## config.mk

```make
export PLATFORM = asap7
export DESIGN_NAME = serial_subtractor
export DESIGN_NICKNAME = d
export VERILOG_FILES = /design/src/rtl/sub_pkg.sv /design/src/rtl/full_sub_cell.sv /design/src/rtl/serial_subtractor.sv
export SDC_FILE = /design/constraint.sdc
export NUM_CORES = 1
export LEC_CHECK = 0
export BUFFER_PORTS_ARGS = -buffer_cell BUFx2_ASAP7_75t_R
export CORE_ASPECT_RATIO = 1.75
export CORE_MARGIN = 0.75
export CORE_UTILIZATION = 50
export CORNER = BC
export DETAILED_ROUTE_END_ITERATION = 8
export PLACE_DENSITY = 0.76
export SYNTH_ARGS = -nofsm -noshare
export SYNTH_HDL_FRONTEND = slang
export SYNTH_SLANG_ARGS = --single-unit
export TNS_END_PERCENT = 5
```

## constraint.sdc

```tcl
# times in ps, capacitances in fF
create_clock -name clk -period 170 [get_ports clk]
set_clock_uncertainty 10 [all_clocks]
set_input_delay 0 -clock clk [delete_from_list [all_inputs] [get_ports clk]]
set_output_delay 0 -clock clk [all_outputs]
set_load 10 [all_outputs]
```

## src/rtl/sub_pkg.sv

```systemverilog
// Shared definitions for the bit-serial subtractor.
//   DEFAULT_WIDTH : default operand/result width
//   state_t       : controller states (IDLE, RUN, DONE)
package sub_pkg;

    localparam int DEFAULT_WIDTH = 8;

    typedef enum logic [1:0] {
        IDLE = 2'd0,
        RUN  = 2'd1,
        DONE = 2'd2
    } state_t;

endpackage : sub_pkg

```

## src/rtl/full_sub_cell.sv

```systemverilog
// Single-bit full subtractor computing a - b - bin.
//   a, b, bin : minuend bit, subtrahend bit, borrow-in
//   d         : difference bit
//   bo        : borrow-out
module full_sub_cell (
    input  logic a,
    input  logic b,
    input  logic bin,
    output logic d,
    output logic bo
);

    assign d  = a ^ b ^ bin;
    assign bo = (~a & b) | (b & bin) | (~a & bin);

endmodule : full_sub_cell

```

## src/rtl/serial_subtractor.sv

```systemverilog
// Bit-serial subtractor: diff = a - b - bin (mod 2^WIDTH), one bit per
// clock, LSB first. Operands are captured when start is accepted in IDLE;
// results, borrow-out, signed overflow and zero flag are registered on the
// final bit and held until the next completion or reset.
//   clk, rst       : clock, synchronous active-high reset
//   start          : request an operation (honoured in IDLE only)
//   a, b, bin      : minuend, subtrahend, borrow-in
//   busy           : high while the bits are being processed
//   done           : one-cycle pulse when results become valid
//   diff, bout     : difference and final borrow-out
//   ovf, zero      : two's-complement overflow, diff == 0
//
// state | meaning
// IDLE  | waiting for start
// RUN   | processing one bit per cycle, LSB first
// DONE  | results valid, done pulse high
module serial_subtractor
    import sub_pkg::*;
#(
    parameter int WIDTH = DEFAULT_WIDTH
) (
    input  logic             clk,
    input  logic             rst,
    input  logic             start,
    input  logic [WIDTH-1:0] a,
    input  logic [WIDTH-1:0] b,
    input  logic             bin,
    output logic             busy,
    output logic             done,
    output logic [WIDTH-1:0] diff,
    output logic             bout,
    output logic             ovf,
    output logic             zero
);

    localparam int               CNT_W    = $clog2(WIDTH);
    localparam logic [CNT_W-1:0] LAST_BIT = CNT_W'(WIDTH - 1);

    state_t             r_state;
    logic [CNT_W-1:0]   r_cnt;
    logic [WIDTH-1:0]   r_a;
    logic [WIDTH-1:0]   r_b;
    logic [WIDTH-1:0]   r_d;
    logic               r_br;
    logic               r_busy;
    logic               r_done;
    logic [WIDTH-1:0]   r_diff;
    logic               r_bout;
    logic               r_ovf;
    logic               r_zero;

    logic               w_d;
    logic               w_bo;
    logic [WIDTH-1:0]   w_d_next;
    logic               w_ovf;

    full_sub_cell u_cell (
        .a   (r_a[0]),
        .b   (r_b[0]),
        .bin (r_br),
        .d   (w_d),
        .bo  (w_bo)
    );

    // Result bits enter at the MSB so after WIDTH shifts bit 0 sits at the LSB.
    assign w_d_next = {w_d, r_d[WIDTH-1:1]};

    // On the last bit r_a[0]/r_b[0] hold the original operand MSBs and w_d is
    // the result MSB.
    assign w_ovf = (r_a[0] ^ r_b[0]) & (w_d ^ r_a[0]);

    always_ff @(posedge clk) begin
        if (rst) begin
            r_state <= IDLE;
            r_cnt   <= '0;
            r_a     <= '0;
            r_b     <= '0;
            r_d     <= '0;
            r_br    <= 1'b0;
            r_busy  <= 1'b0;
            r_done  <= 1'b0;
            r_diff  <= '0;
            r_bout  <= 1'b0;
            r_ovf   <= 1'b0;
            r_zero  <= 1'b0;
        end else begin
            case (r_state)
                IDLE: begin
                    r_done <= 1'b0;
                    if (start) begin
                        r_a     <= a;
                        r_b     <= b;
                        r_br    <= bin;
                        r_d     <= '0;
                        r_cnt   <= '0;
                        r_busy  <= 1'b1;
                        r_state <= RUN;
                    end
                end
                RUN: begin
                    r_a  <= r_a >> 1;
                    r_b  <= r_b >> 1;
                    r_br <= w_bo;
                    r_d  <= w_d_next;
                    if (r_cnt == LAST_BIT) begin
                        r_busy  <= 1'b0;
                        r_done  <= 1'b1;
                        r_diff  <= w_d_next;
                        r_bout  <= w_bo;
                        r_ovf   <= w_ovf;
                        r_zero  <= (w_d_next == '0);
                        r_state <= DONE;
                    end else begin
                        r_cnt <= r_cnt + 1'b1;
                    end
                end
                DONE: begin
                    r_done  <= 1'b0;
                    r_state <= IDLE;
                end
                default: begin
                    r_busy  <= 1'b0;
                    r_done  <= 1'b0;
                    r_state <= IDLE;
                end
            endcase
        end
    end

    assign busy = r_busy;
    assign done = r_done;
    assign diff = r_diff;
    assign bout = r_bout;
    assign ovf  = r_ovf;
    assign zero = r_zero;

endmodule : serial_subtractor
```

# After elaboration in Yosys (flattened, before gate mapping)

Index checks and enable logic that the tools add are counted.
W data, S select, Z words.

Register bits after elaboration: 43
Input bits: 20
Output and inout bits: 13
Word-level logic and storage cells: 57

Add/sub/neg operators: 1
Equality and inequality tests: 6
Muxes and demuxes: 17
Bitwise logic cells: 12
Reductions and logical operators: 9

Operators with widths:

| kind                  | count |
|---|---|
| $pmux W8 S2           | 3 |
| $mux W8               | 3 |
| $logic_not A8 Y1      | 1 |
| $mux W3               | 2 |
| $ne A2 B2 Y1 const B  | 3 |
| $pmux W3 S2           | 1 |
| $reduce_and A2 Y1     | 3 |
| $reduce_and A3 Y1     | 2 |
| $and A1 B1 Y1         | 4 |
| $mux W2               | 2 |
| $pmux W2 S2           | 1 |
| $add A3 B1 Y3 const B | 1 |
| $eq A3 B3 Y1 const B  | 1 |
| $mux W1               | 3 |
| $not A1 Y1            | 3 |
| $pmux W1 S3           | 1 |
| $xor A1 B1 Y1         | 3 |
| $eq A2 B1 Y1 const B  | 1 |
| $eq A2 B2 Y1 const B  | 1 |
| $logic_not A2 Y1      | 1 |
| $or A1 B1 Y1          | 2 |
| $pmux W1 S2           | 1 |
| $reduce_bool A2 Y1    | 1 |
| $reduce_or A2 Y1      | 1 |

# Depth between registers and ports, before layout

Gate-level depths: netlist (run 1).

Word-level depth: 5
Gate-level depth with buffers: 6
Depth with buffers taken out: 6

# Hierarchy

Synthesis (run 1) repeated with hierarchy kept, for this count alone.

Cell total of the unflattened synthesis: 200
Area, all modules: 27.615 µm²

Modules (own cells, without submodules):

| module            | times used | cells an instance | area each (µm²) | seq. area each (µm²) |
|---|---|---|---|---|
| serial_subtractor | 1          | 197               | 27.265          | 12.247 |
| full_sub_cell     | 1          | 3                 | 0.350           | 0.000 |

# Worst setup path after synthesis (run 1)

OpenSTA, ideal clock, no wires.

Path type: reg2reg
From: reg r_b[0]
To: reg r_zero (netlist: zero)
Setup time: 15.1 ps
Arrival time: 163.6 ps
Path slack: -18.6 ps
Cell stages (with the launch flop): 7
Path buffers: 0
Path through: DFFHQNx1 -> INVx1 -> FAx1 -> INVx1 -> AND4x1 -> AND3x1 -> OA21x2

Word-level cells in the longest chain between the ends: 3

RTL lines:

| element                     | RTL line                 | text |
|---|---|---|
| start, declared             | serial_subtractor.sv:42  | `logic [WIDTH-1:0] r_b;` |
| start signal, assigned      | serial_subtractor.sv:102 | `r_b <= r_b >> 1;` |
| $xor A1 B1 Y1 (2 in series) | full_sub_cell.sv:13      | `assign d = a ^ b ^ bin;` |
| via u_cell.d                | full_sub_cell.sv:9       | `output logic d,` |
| $logic_not A8 Y1            | serial_subtractor.sv:111 | `r_zero <= (w_d_next == '0);` |
| end signal, assigned        | serial_subtractor.sv:111 |  |
| end, declared               | serial_subtractor.sv:50  | `logic r_zero;` |

The timed path passes the listed nets, and every way through them passes these cells.
A chain may end at the register's enable or synchronous reset.

# Worst setup path in the final report (run 1)

From: reg r_state[0]
To: reg r_d[4]

Word-level cells in the longest chain between the ends: 3

RTL lines:

| element                                                             | RTL line                 | text |
|---|---|---|
| start, declared                                                     | serial_subtractor.sv:39  | `state_t r_state;` |
| start signal, assigned                                              | serial_subtractor.sv:74  | `r_state <= IDLE;` |
| start signal, assigned                                              | serial_subtractor.sv:97  | `r_state <= RUN;` |
| start signal, assigned                                              | serial_subtractor.sv:112 | `r_state <= DONE;` |
| $eq A2 B1 Y1 or $logic_not A2 Y1 (tied branches)                    | serial_subtractor.sv:87  | `case (r_state)` |
| $reduce_bool A2 Y1 (no source line) or $ne A2 B2 Y1 (tied branches) | n/a                      |  |
| $reduce_and A2 Y1 (no source line)                                  | n/a                      |  |
| end signal, assigned                                                | serial_subtractor.sv:104 | `r_d <= w_d_next;` |
| end, declared                                                       | serial_subtractor.sv:43  | `logic [WIDTH-1:0] r_d;` |

Several ways; a longest one is shown, not always the timed one.

==> impl_metrics.prom, run 1 <==
# TYPE chip_impl_metric gauge
chip_impl_info{name="result_of_the_run",value="finished, violations left"} 1
chip_impl_info{name="violated_checks",value="setup timing"} 1
chip_impl_metric{name="die_area",unit="um^2"} 79.16
chip_impl_info{name="netlist.top_cell.by_area",value="DFFHQNx1_ASAP7_75t_R"} 1
chip_impl_metric{name="place_congestion",unit=""} 0.4897
chip_impl_metric{name="dr.pass1.iters",unit=""} 2
chip_impl_metric{name="report.final.hold_viol_count",unit=""} 0
chip_impl_metric{name="final_util",unit=""} 0.7249
chip_impl_metric{name="initial_utilization",unit=""} 0.5188
chip_impl_metric{name="worst-endpoint-required",unit="ps"} 187
chip_impl_metric{name="ant_nets",unit=""} 0
chip_impl_metric{name="largest_fanout_on_the_critical_path",unit=""} 7
chip_impl_metric{name="setup_total_negative_slack",unit="ps"} -68.58
chip_impl_metric{name="synth.top_cell.area_share",unit=""} 0.4536
chip_impl_metric{name="transition_time_at_the_pin_with_the_least_slew_margin",unit="ps"} 59.33
chip_impl_metric{name="grt_start_max_net_pins",unit=""} 23
chip_impl_metric{name="numCtsBuffers",unit=""} 5
chip_impl_info{name="most_common_library_cell_in_the_layout_ignoring_fill_and_taps",value="BUFx2_ASAP7_75t_R"} 1
chip_impl_metric{name="post-route-worst-setup-slack",unit="ps"} -6.601
chip_impl_metric{name="grt_first_pass_wirelength",unit="um"} 871
chip_impl_metric{name="mappedNetlistArea",unit="um^2"} 27.00
chip_impl_info{name="worst-setup-path-type",value="reg2reg"} 1
chip_impl_metric{name="dr_drc_count",unit=""} 0
chip_impl_metric{name="fmaxAchievable",unit="MHz"} 5662
chip_impl_info{name="grt-busiest-layer",value="M3"} 1
chip_impl_metric{name="post_dp_cell_area",unit="um^2"} 32.57
chip_impl_info{name="layout.cells.most_common_list",value="94 x BUFx2_ASAP7_75t_R, 41 x DFFHQNx1_ASAP7_75t_R, 25 x NAND2x1_ASAP7_75t_R, 21 x INVx1_ASAP7_75t_R, 20 x BUFx3_ASAP7_75t_R"} 1
chip_impl_info{name="hold_class",value="in2reg"} 1
chip_impl_info{name="cts_tree",value="built"} 1
chip_impl_metric{name="cts.clk_slew.worst_paths",unit="ps"} 30
chip_impl_metric{name="grt_pass1_vias",unit=""} 2088
chip_impl_metric{name="synth.yosys.seq_area_share",unit=""} 0.4536
chip_impl_metric{name="holdWs",unit="ps"} 2.313
chip_impl_metric{name="static-leakage-power",unit="nW"} 22.42
chip_impl_metric{name="die-height",unit="um"} 11.22
chip_impl_metric{name="ios",unit=""} 33
chip_impl_metric{name="fp.dieW",unit="um"} 7.055
chip_impl_metric{name="yosys.cell_types.count",unit=""} 23
chip_impl_metric{name="via_per_inst",unit=""} 5.647
chip_impl_metric{name="power_density",unit="nW/um^2"} 21320
chip_impl_metric{name="grtUsagem2",unit=""} 0.1527
chip_impl_info{name="setup.worst_path.start_class",value="flip-flop"} 1
chip_impl_metric{name="final_period_minus_worst_setup_slack",unit="ps"} 176.6
chip_impl_info{name="rsz0062_at_grt",value="yes"} 1
chip_impl_metric{name="cp_data_arrival_time",unit="ps"} 193
chip_impl_metric{name="final-max-slew-violation-count",unit=""} 0
chip_impl_metric{name="cts_buffer_depth",unit=""} 2
chip_impl_metric{name="post_synth_inst_count",unit=""} 185
chip_impl_metric{name="groute.usage.overall",unit=""} 0.08500
chip_impl_info{name="clockRootBuffer",value="BUFx2_ASAP7_75t_R"} 1
chip_impl_metric{name="synth.net_count",unit=""} 206
chip_impl_metric{name="wl_per_cell",unit="um"} 1.413
chip_impl_metric{name="grt.overflow.total",unit=""} 0
chip_impl_metric{name="core_region_area",unit="um^2"} 52.05
chip_impl_metric{name="timing.slew.headroom",unit=""} 0.8146
chip_impl_metric{name="avgSynthCellArea",unit="um^2"} 0.1460
chip_impl_metric{name="num_rows",unit=""} 35
chip_impl_info{name="synth_area_leaders",value="DFFHQNx1_ASAP7_75t_R 45%, AOI221x1_ASAP7_75t_R 11%, NAND2x1_ASAP7_75t_R 8.1%"} 1
chip_impl_metric{name="antenna_cells",unit=""} 0
chip_impl_metric{name="synth.yosys.warnings",unit=""} 1
chip_impl_metric{name="final_min_period_over_clock_period",unit=""} 1.039
chip_impl_metric{name="io_buffers",unit=""} 32
chip_impl_metric{name="areaGrowthSynthToFinish",unit="%"} 39.74
chip_impl_metric{name="insertion_delay",unit="ps"} 41
chip_impl_metric{name="finish.net_count",unit=""} 313
chip_impl_metric{name="final_layout_size_suffix_gt1_frac",unit=""} 0.5495
chip_impl_metric{name="h-tree-depth",unit=""} 2
chip_impl_metric{name="max_vdd_drop",unit="uV"} 15620
chip_impl_metric{name="half_perimeter_wire_length_after_detailed_placement",unit="um"} 335
chip_impl_metric{name="yosys_register_bits",unit=""} 42
chip_impl_metric{name="m3_usage",unit=""} 0.2035
chip_impl_metric{name="drv.max_cap_violation_count",unit=""} 0
chip_impl_metric{name="drt-initial-drc-count",unit=""} 31
chip_impl_metric{name="final_area",unit="um^2"} 37.73
chip_impl_metric{name="final-setup-viol-count",unit=""} 17
chip_impl_metric{name="grtUsagem4",unit=""} 0.02804
chip_impl_metric{name="fillCellCount",unit=""} 245
chip_impl_metric{name="wirelength",unit="um"} 513
chip_impl_metric{name="vias",unit=""} 2050
chip_impl_info{name="timing.critical_path.to_type",value="flip-flop"} 1
chip_impl_metric{name="numClockSinks",unit=""} 42
==> where the power goes <==
| group | internal, mW | switching, mW |
|---|---|---|
| sequential | 0.390 | 0.0127 |
| combinational | 0.0812 | 0.0709 |
| clock | 0.123 | 0.127 |
| total | 0.594 | 0.210 |
==> flip-flops by register name (all words and copies together), names as in the netlist, 2 cells and up <==
register	cells
diff	8
r_a	8
r_b	8
r_d	7
r_cnt	3
r_state	2
==> metrics by stage <==
| step | cells | setup WS (ps) | power [mW] |
|---|---|---|---|
| final | 363 | -6.601 | 0.8044 |
| after global routing | 363 | -11.47 | 0.8235 |
| after CTS | 362 | -5.705 | 0.8017 |
| after detailed placement | 297 | -7.308 | 0.5368 |
| after global placement | 297 | -4.175 | 0.5358 |
| after floorplan | 185 | -14.88 | 0.5015 |
==> critical path: stages, from the launching register on <==
cell	delay (ps)
DFFHQNx1_ASAP7_75t_R	50
INVx1_ASAP7_75t_R	12
BUFx3_ASAP7_75t_R	17
OAI21x1_ASAP7_75t_R	24
NAND2x1_ASAP7_75t_R	32
OAI22x1_ASAP7_75t_R	17
==> what timing repair did <==
item                                    CTS  global route
hold buffers                             57             0
hold endpoints to repair                 31             0
setup buffers                             0             1
gates resized for setup                   0             1
endpoints found under the setup margin   14            21
pin swaps                                 2             3
==> cell families (layout without fill, tap and decap cells) <==
logic type,count (synthesis),count (layout),synth area share
adder cells (fa/ha/maj),1,1,0.007559
AO/OA/AOI/OAI,59,59,0.3051
buffers and inverters,37,145,0.08045
flip-flops,42,42,0.4536
AND/OR/NAND/NOR,46,46,0.1533
==> cell usage after synthesis <==
library cell          number
NAND2x1_ASAP7_75t_R       25
OR3x1_ASAP7_75t_R          2
AO21x1_ASAP7_75t_R         1
AO22x1_ASAP7_75t_R         2
AND4x1_ASAP7_75t_R         3
INVx1_ASAP7_75t_R         23
AOI221x1_ASAP7_75t_R      15
OA211x2_ASAP7_75t_R       13
OA21x2_ASAP7_75t_R        17
NOR2x1_ASAP7_75t_R         3
OAI21x1_ASAP7_75t_R        2
FAx1_ASAP7_75t_R           1
BUFx2_ASAP7_75t_R          8
OR5x2_ASAP7_75t_R          1
AND2x2_ASAP7_75t_R         5
BUFx6f_ASAP7_75t_R         1
AND3x1_ASAP7_75t_R         5
INVx4_ASAP7_75t_R          1
AOI211x1_ASAP7_75t_R       1
OR4x1_ASAP7_75t_R          2
DFFHQNx1_ASAP7_75t_R      42
BUFx3_ASAP7_75t_R          4
OAI22x1_ASAP7_75t_R        8
==> path summary, 6_finish.rpt <==
| check | start | end | slack [ps] | depth (start not counted) |
|---|---|---|---|---|
| max | r_state[0] | r_d[4] | -7 | 5 |
| max reg2reg | r_state[0] | r_d[4] | -7 | 5 |
| min reg2reg | done | done | 27 | 1 |
| min | b[1] | r_b[1] | 2 | 6 |
==> routing by layer <==
layer  vias up  wire [um]
M2        1091        178
M1         862          -
M6           0          0
M4          16         32
M7           -          0
M5           0         11
M3          81        290
==> cell type report <==
type | count | area [um^2] | share of cell area
Timing Repair Buffer | 113 | 8.821 | 0.2338
Tap cell | 70 | 2.041 | 0.05410
Sequential cell | 42 | 12.26 | 0.3250
Clock buffer | 7 | 0.8311 | 0.02202
Inverter | 24 | 1.123 | 0.02975
Clock inverter | 1 | 0.07290 | 0.001932
Multi-Input combinational cell | 106 | 12.58 | 0.3335
(Power assumes the default switching activity.)
==> inputs of run 2 (changes only) <==
--- a/config.mk
+++ b/config.mk
@@ -11,6 +11,7 @@
 export CORE_UTILIZATION = 50
 export CORNER = BC
 export DETAILED_ROUTE_END_ITERATION = 8
+export MAX_ROUTING_LAYER = M5
 export PLACE_DENSITY = 0.76
 export SYNTH_ARGS = -nofsm -noshare
 export SYNTH_HDL_FRONTEND = slang
==> impl_metrics.prom, run 2 (synthesized netlist as in run 1, its figures left out) <==
# TYPE chip_impl_metric gauge
chip_impl_metric{name="wirelength",unit="um"} 496
chip_impl_metric{name="numCtsBuffers",unit=""} 5
chip_impl_metric{name="vias",unit=""} 2057
chip_impl_metric{name="grt_pass1_vias",unit=""} 2110
chip_impl_metric{name="wl_m2",unit="um"} 170
chip_impl_info{name="timing.critical_path.to_type",value="flip-flop"} 1
chip_impl_metric{name="p_int",unit="mW"} 0.5301
chip_impl_metric{name="final_min_period_over_clock_period",unit=""} 1.038
chip_impl_info{name="cts_tree",value="built"} 1
chip_impl_info{name="violated_checks",value="setup timing"} 1
chip_impl_metric{name="ant_nets",unit=""} 0
chip_impl_metric{name="cts.clk_slew.worst_paths",unit="ps"} 28
chip_impl_metric{name="fmaxAchievable",unit="MHz"} 5670
chip_impl_metric{name="worst-endpoint-required",unit="ps"} 193
chip_impl_metric{name="areaGrowthSynthToFinish",unit="%"} 38.07
chip_impl_metric{name="cp_data_arrival_time",unit="ps"} 199
chip_impl_metric{name="transition_time_at_the_pin_with_the_least_slew_margin",unit="ps"} 59.53
chip_impl_metric{name="antenna_cells",unit=""} 0
chip_impl_metric{name="max_vdd_drop",unit="uV"} 14000
chip_impl_metric{name="drv.max_cap_violation_count",unit=""} 0
chip_impl_metric{name="num_rows",unit=""} 35
chip_impl_metric{name="half_perimeter_wire_length_after_detailed_placement",unit="um"} 337.6
chip_impl_metric{name="fillCellCount",unit=""} 257
chip_impl_info{name="layout.cells.most_common_list",value="93 x BUFx2_ASAP7_75t_R, 42 x DFFHQNx1_ASAP7_75t_R, 25 x NAND2x1_ASAP7_75t_R, 21 x INVx1_ASAP7_75t_R, 19 x BUFx3_ASAP7_75t_R"} 1
chip_impl_metric{name="grt_start_max_net_pins",unit=""} 23
chip_impl_metric{name="grt_first_pass_wirelength",unit="um"} 865
chip_impl_metric{name="fp.dieW",unit="um"} 7.055
chip_impl_metric{name="final-setup-viol-count",unit=""} 17
chip_impl_metric{name="via_per_inst",unit=""} 5.698
chip_impl_metric{name="die-height",unit="um"} 11.22
chip_impl_metric{name="cts-resized-gates",unit=""} 0
chip_impl_metric{name="route.m3.wl",unit="um"} 284
chip_impl_metric{name="final-max-slew-violation-count",unit=""} 0
chip_impl_info{name="most_common_library_cell_in_the_layout_ignoring_fill_and_taps",value="BUFx2_ASAP7_75t_R"} 1
chip_impl_metric{name="finish.net_count",unit=""} 311
chip_impl_metric{name="drt-initial-drc-count",unit=""} 30
chip_impl_metric{name="io_buffers",unit=""} 32
chip_impl_metric{name="ios",unit=""} 33
chip_impl_metric{name="dr.pass1.iters",unit=""} 3
chip_impl_metric{name="die_area",unit="um^2"} 79.16
chip_impl_info{name="hold_class",value="in2reg"} 1
chip_impl_metric{name="cts_buffer_depth",unit=""} 2
chip_impl_metric{name="sw_frac_of_total",unit=""} 0.2813
chip_impl_metric{name="dpl.cell_count",unit=""} 297
chip_impl_metric{name="h-tree-depth",unit=""} 2
chip_impl_info{name="rsz0062_at_grt",value="yes"} 1
chip_impl_metric{name="core_region_area",unit="um^2"} 52.05
chip_impl_metric{name="largest_fanout_on_the_critical_path",unit=""} 2
chip_impl_info{name="result_of_the_run",value="finished, violations left"} 1
chip_impl_metric{name="final-seq-area",unit="um^2"} 12.25
chip_impl_metric{name="post_cts.repair.setup_buffers",unit=""} 0
chip_impl_metric{name="groute.usage.overall",unit=""} 0.1086
chip_impl_metric{name="initial_utilization",unit=""} 0.5188
chip_impl_metric{name="dr_drc_count",unit=""} 0
chip_impl_metric{name="post-route-worst-setup-slack",unit="ps"} -6.380
chip_impl_info{name="worst-setup-path-type",value="reg2reg"} 1
chip_impl_metric{name="clockPowerShare",unit=""} 0.252
chip_impl_metric{name="power.share.sequential",unit=""} 0.546
chip_impl_metric{name="power_density",unit="nW/um^2"} 19790
chip_impl_metric{name="final_period_minus_worst_setup_slack",unit="ps"} 176.4
chip_impl_metric{name="multi_input_comb_area",unit="um^2"} 12.58
chip_impl_metric{name="p_comb_frac",unit=""} 0.202
chip_impl_metric{name="timing.slew.headroom",unit=""} 0.8140
chip_impl_metric{name="placement.setup.worst_slack",unit="ps"} -7.100
chip_impl_info{name="setup.worst_path.start_class",value="flip-flop"} 1
chip_impl_metric{name="post_layout_nonfiller_instances",unit=""} 361
chip_impl_metric{name="final_area",unit="um^2"} 37.28
chip_impl_metric{name="grt.overflow.total",unit=""} 0
chip_impl_metric{name="report.final.hold_viol_count",unit=""} 0
chip_impl_metric{name="insertion_delay",unit="ps"} 39
chip_impl_metric{name="static-leakage-power",unit="nW"} 21.89
chip_impl_metric{name="wl_per_cell",unit="um"} 1.374
chip_impl_metric{name="place_congestion",unit=""} 0.4960
chip_impl_metric{name="dr_wl_m4",unit="um"} 28
chip_impl_metric{name="post_dp_cell_area",unit="um^2"} 32.57
chip_impl_metric{name="power.net_switching",unit="mW"} 0.2075
chip_impl_metric{name="final_layout_size_suffix_gt1_frac",unit=""} 0.5430
chip_impl_info{name="clockRootBuffer",value="BUFx2_ASAP7_75t_R"} 1
chip_impl_metric{name="numClockSinks",unit=""} 42
## run 2: cell types whose count changed in the layout (fill, tap and decap cells not counted)
cell | before | now
BUFx12_ASAP7_75t_R | 2 | 0
INVx3_ASAP7_75t_R | 1 | 2
BUFx3_ASAP7_75t_R | 20 | 19
DFFHQNx1_ASAP7_75t_R | 41 | 42
BUFx2_ASAP7_75t_R | 94 | 93
DFFHQNx2_ASAP7_75t_R | 1 | 0
BUFx4f_ASAP7_75t_R | 0 | 1
## run 2: critical path, stage by stage, from the launching register on
cell and delay [ps]:
DFFHQNx1_ASAP7_75t_R 45, INVx2_ASAP7_75t_R 10, FAx1_ASAP7_75t_R 37, INVx1_ASAP7_75t_R 12
AND4x1_ASAP7_75t_R 22, AND3x1_ASAP7_75t_R 18, OA21x2_ASAP7_75t_R 15
## run 2: power by group through the flow
stage	clock network, mW	logic, mW	registers (mW)
2_1_floorplan	0	0.0834	0.418
3_3_place_gp	0	0.119	0.417
3_5_place_dp	0	0.120	0.417
4_1_cts	0.187	0.148	0.402
5_1_grt	0.199	0.156	0.404
6_report	0.186	0.149	0.403
## run 2: final timing paths
path | start | end | slack (ps) | cells past startpoint
min | a[1] | r_a[1] | 1 | 6
min reg2reg | done | done | 28 | 1
max reg2reg | r_br | zero | -6 | 6
max | r_br | zero | -6 | 6
## run 2: metal layers
metal	up-vias	global-route usage	share of wire
M1	858	-	-
M2	1090	0.1526	0.34
M3	89	0.1991	0.57
M4	20	0.02328	0.056
M5	0	0.02449	0.028
M6	0	-	0
M7	-	-	0
## run 2: final cells by class
type,instances,share of cell area
multi-input combinational,106,0.3375
sequential,42,0.3285
timing repair buffer,111,0.2323
tap,70,0.05475
inverter,24,0.03011
clock buffer,6,0.01291
clock inverter,2,0.003911
## run 2: what timing repair did
item / in CTS / in global routing
endpoints found under the hold margin: 31 / 0
pin swaps: 1 / 3
hold buffers: 56 / 0
setup endpoints to repair: 10 / 21
## run 2: stage by stage
step                hold WS [ps]    util  TNS (ps)  power (mW)
detailed placement         11.62  0.6258    -7.100      0.5368
finish                     1.397  0.7162    -52.30      0.7376
global route            0.008757  0.7162    -125.2      0.7586
floorplan                 -1.761       -    -32.10      0.5015
global placement           11.60  0.6258    -4.197      0.5358
CTS                       0.4133  0.7162    -37.16      0.7376
==> inputs of run 3 (changes only) <==
--- a/config.mk
+++ b/config.mk
@@ -13,6 +13,7 @@
 export DETAILED_ROUTE_END_ITERATION = 8
 export MAX_ROUTING_LAYER = M5
 export PLACE_DENSITY = 0.76
+export SETUP_SLACK_MARGIN = 10.0
 export SYNTH_ARGS = -nofsm -noshare
 export SYNTH_HDL_FRONTEND = slang
 export SYNTH_SLANG_ARGS = --single-unit
==> impl_metrics.prom, run 3 (synthesized netlist as in run 1, its figures left out) <==
# TYPE chip_impl_metric gauge
chip_impl_info{name="result_of_the_run",value="finished, violations left"} 1
chip_impl_info{name="violated_checks",value="setup timing"} 1
chip_impl_metric{name="p_int",unit="mW"} 0.5295
chip_impl_metric{name="power.share.sequential",unit=""} 0.546
chip_impl_metric{name="route.m3.wl",unit="um"} 281
chip_impl_metric{name="grt_start_max_net_pins",unit=""} 23
chip_impl_metric{name="cp_data_arrival_time",unit="ps"} 199
chip_impl_info{name="layout.cells.most_common_list",value="92 x BUFx2_ASAP7_75t_R, 42 x DFFHQNx1_ASAP7_75t_R, 25 x NAND2x1_ASAP7_75t_R, 21 x INVx1_ASAP7_75t_R, 19 x BUFx3_ASAP7_75t_R"} 1
chip_impl_metric{name="half_perimeter_wire_length_after_detailed_placement",unit="um"} 337.6
chip_impl_metric{name="ios",unit=""} 33
chip_impl_info{name="clockRootBuffer",value="BUFx2_ASAP7_75t_R"} 1
chip_impl_metric{name="via_per_inst",unit=""} 5.653
chip_impl_metric{name="die-height",unit="um"} 11.22
chip_impl_metric{name="initial_utilization",unit=""} 0.5188
chip_impl_metric{name="grt_first_pass_wirelength",unit="um"} 865
chip_impl_metric{name="die_area",unit="um^2"} 79.16
chip_impl_metric{name="cts_buffer_depth",unit=""} 2
chip_impl_metric{name="p_comb_frac",unit=""} 0.202
chip_impl_metric{name="numClockSinks",unit=""} 42
chip_impl_metric{name="insertion_delay",unit="ps"} 39
chip_impl_metric{name="num_rows",unit=""} 35
chip_impl_metric{name="grt_pass1_vias",unit=""} 2111
chip_impl_metric{name="dpl.cell_count",unit=""} 297
chip_impl_metric{name="reg2reg_slack",unit="ps"} -6
chip_impl_metric{name="hold_path_depth",unit=""} 6
chip_impl_info{name="critical_path.endpoint",value="zero"} 1
chip_impl_metric{name="wl_per_cell",unit="um"} 1.375
chip_impl_metric{name="groute.usage.overall",unit=""} 0.1084
chip_impl_metric{name="drt-initial-drc-count",unit=""} 27
chip_impl_info{name="setup.worst_path.start_class",value="flip-flop"} 1
chip_impl_metric{name="timing.slew.headroom",unit=""} 0.8135
chip_impl_info{name="worst-setup-path-type",value="reg2reg"} 1
chip_impl_metric{name="power_density",unit="nW/um^2"} 19790
chip_impl_metric{name="post_layout_nonfiller_instances",unit=""} 360
chip_impl_info{name="setup.worst_path.start",value="r_br"} 1
chip_impl_metric{name="wl_m2",unit="um"} 172
chip_impl_metric{name="static-leakage-power",unit="nW"} 21.84
chip_impl_metric{name="clockPowerShare",unit=""} 0.252
chip_impl_metric{name="final_min_period_over_clock_period",unit=""} 1.038
chip_impl_metric{name="io_buffers",unit=""} 32
chip_impl_metric{name="areaGrowthSynthToFinish",unit="%"} 37.80
chip_impl_metric{name="core_region_area",unit="um^2"} 52.05
chip_impl_info{name="timing.critical_path.to_type",value="flip-flop"} 1
chip_impl_metric{name="post-route-worst-setup-slack",unit="ps"} -6.469
chip_impl_metric{name="h-tree-depth",unit=""} 2
chip_impl_metric{name="fp.dieW",unit="um"} 7.055
chip_impl_info{name="most_common_library_cell_in_the_layout_ignoring_fill_and_taps",value="BUFx2_ASAP7_75t_R"} 1
chip_impl_metric{name="drv.max_cap_violation_count",unit=""} 0
chip_impl_metric{name="wirelength",unit="um"} 495
chip_impl_metric{name="largest_fanout_on_the_critical_path",unit=""} 2
chip_impl_metric{name="cts-resized-gates",unit=""} 0
chip_impl_metric{name="finish.net_count",unit=""} 310
chip_impl_metric{name="max_vdd_drop",unit="uV"} 14000
chip_impl_metric{name="antenna_cells",unit=""} 0
chip_impl_metric{name="grt.overflow.total",unit=""} 0
chip_impl_metric{name="final_util",unit=""} 0.7148
chip_impl_metric{name="post_cts.repair.setup_buffers",unit=""} 0
chip_impl_info{name="hold_class",value="in2reg"} 1
chip_impl_metric{name="final-setup-viol-count",unit=""} 14
chip_impl_info{name="worstHoldStart",value="a[1]"} 1
chip_impl_info{name="cts_tree",value="built"} 1
chip_impl_metric{name="report.final.hold_viol_count",unit=""} 0
chip_impl_metric{name="transition_time_at_the_pin_with_the_least_slew_margin",unit="ps"} 59.68
chip_impl_metric{name="worst-endpoint-required",unit="ps"} 193
chip_impl_metric{name="cts.clk_slew.worst_paths",unit="ps"} 28
chip_impl_metric{name="final_period_minus_worst_setup_slack",unit="ps"} 176.5
chip_impl_info{name="worst_r2r_startpoint",value="r_br"} 1
chip_impl_info{name="rsz0062_at_grt",value="yes"} 1
chip_impl_metric{name="dr_wl_m4",unit="um"} 27
chip_impl_metric{name="worstRegToRegCells",unit=""} 6
chip_impl_metric{name="place_congestion",unit=""} 0.4960
chip_impl_metric{name="dr.pass1.iters",unit=""} 2
chip_impl_metric{name="numCtsBuffers",unit=""} 5
chip_impl_metric{name="fillCellCount",unit=""} 257
chip_impl_metric{name="final-max-slew-violation-count",unit=""} 0
chip_impl_metric{name="sw_frac_of_total",unit=""} 0.2811
chip_impl_info{name="worst_r2r_endpoint",value="zero"} 1
chip_impl_metric{name="ant_nets",unit=""} 0
chip_impl_metric{name="vias",unit=""} 2035
chip_impl_metric{name="final_layout_size_suffix_gt1_frac",unit=""} 0.5414
chip_impl_metric{name="fmaxAchievable",unit="MHz"} 5667
chip_impl_metric{name="power.net_switching",unit="mW"} 0.2070
chip_impl_metric{name="dr_drc_count",unit=""} 0
==> run 3: cell count changes in the layout (fill, tap and decap cells not counted), sizes merged <==
cell	before	now
BUF	117	116
==> run 3: metrics by stage <==
stage          TNS [ps]  setup WS (ps)  total power, mW  hold slack (ps)  instance area (um^2)
2_1_floorplan    -32.10         -14.88           0.5015           -1.761                 27.03
3_3_place_gp     -4.197         -4.197           0.5358            11.60                 32.57
3_5_place_dp     -7.100         -7.100           0.5368            11.62                 32.57
4_1_cts          -33.64         -5.997           0.7368           0.4133                 37.21
5_1_grt          -121.8         -13.07           0.7577         0.008757                 37.21
6_report         -44.00         -6.469           0.7365            1.305                 37.21
==> run 3: worst max-delay path: stages (launching register included) <==
cell and delay, ps:
DFFHQNx1_ASAP7_75t_R 45, INVx2_ASAP7_75t_R 10, FAx1_ASAP7_75t_R 37, INVx1_ASAP7_75t_R 12, AND4x1_ASAP7_75t_R 21, AND3x1_ASAP7_75t_R 18, OA21x2_ASAP7_75t_R 15
==> run 3: area by class of cell <==
type,instances,area [um^2],area share
Multi-Input combinational cell,106,12.58,0.3382
Sequential cell,42,12.25,0.3292
Timing Repair Buffer,110,8.588,0.2308
Tap cell,70,2.041,0.05486
Inverter,24,1.123,0.03017
Clock buffer,6,0.4811,0.01293
Clock inverter,2,0.1458,0.003918
==> run 3: how the worst min path moves through the flow <==
stage / to / slack [ps]
after global placement: r_a[2] / 12
final: r_a[1] / 1
after CTS: r_a[1] / 0.4
after global routing: r_a[1] / 0.009
after detailed placement: r_a[2] / 12
after floorplan: r_a[2] / -2
==> run 3: power groups by stage <==
stage          Sequential (mW)  Clock, mW  Combinational, mW
3_5_place_dp             0.417          0              0.120
5_1_grt                  0.404      0.199              0.155
3_3_place_gp             0.417          0              0.119
6_report                 0.402      0.186              0.148
2_1_floorplan            0.418          0             0.0834
4_1_cts                  0.402      0.187              0.147
==> run 3: routing by layer <==
metal | track usage | part of all wire | up-vias
M2 | 0.1531 | 0.35 | 1078
M6 | - | 0 | 0
M1 | - | - | 856
M7 | - | 0 | -
M3 | 0.1979 | 0.57 | 81
M4 | 0.02328 | 0.055 | 20
M5 | 0.02449 | 0.028 | 0
==> run 3: timing repair <==
item / 4_1_cts / 5_1_grt
hold endpoints to repair: 31 / 0
hold buffers: 55 / 0
gates cloned: 0 / 0
pin swaps: 4 / 4
endpoints found under the setup margin: 26 / 29
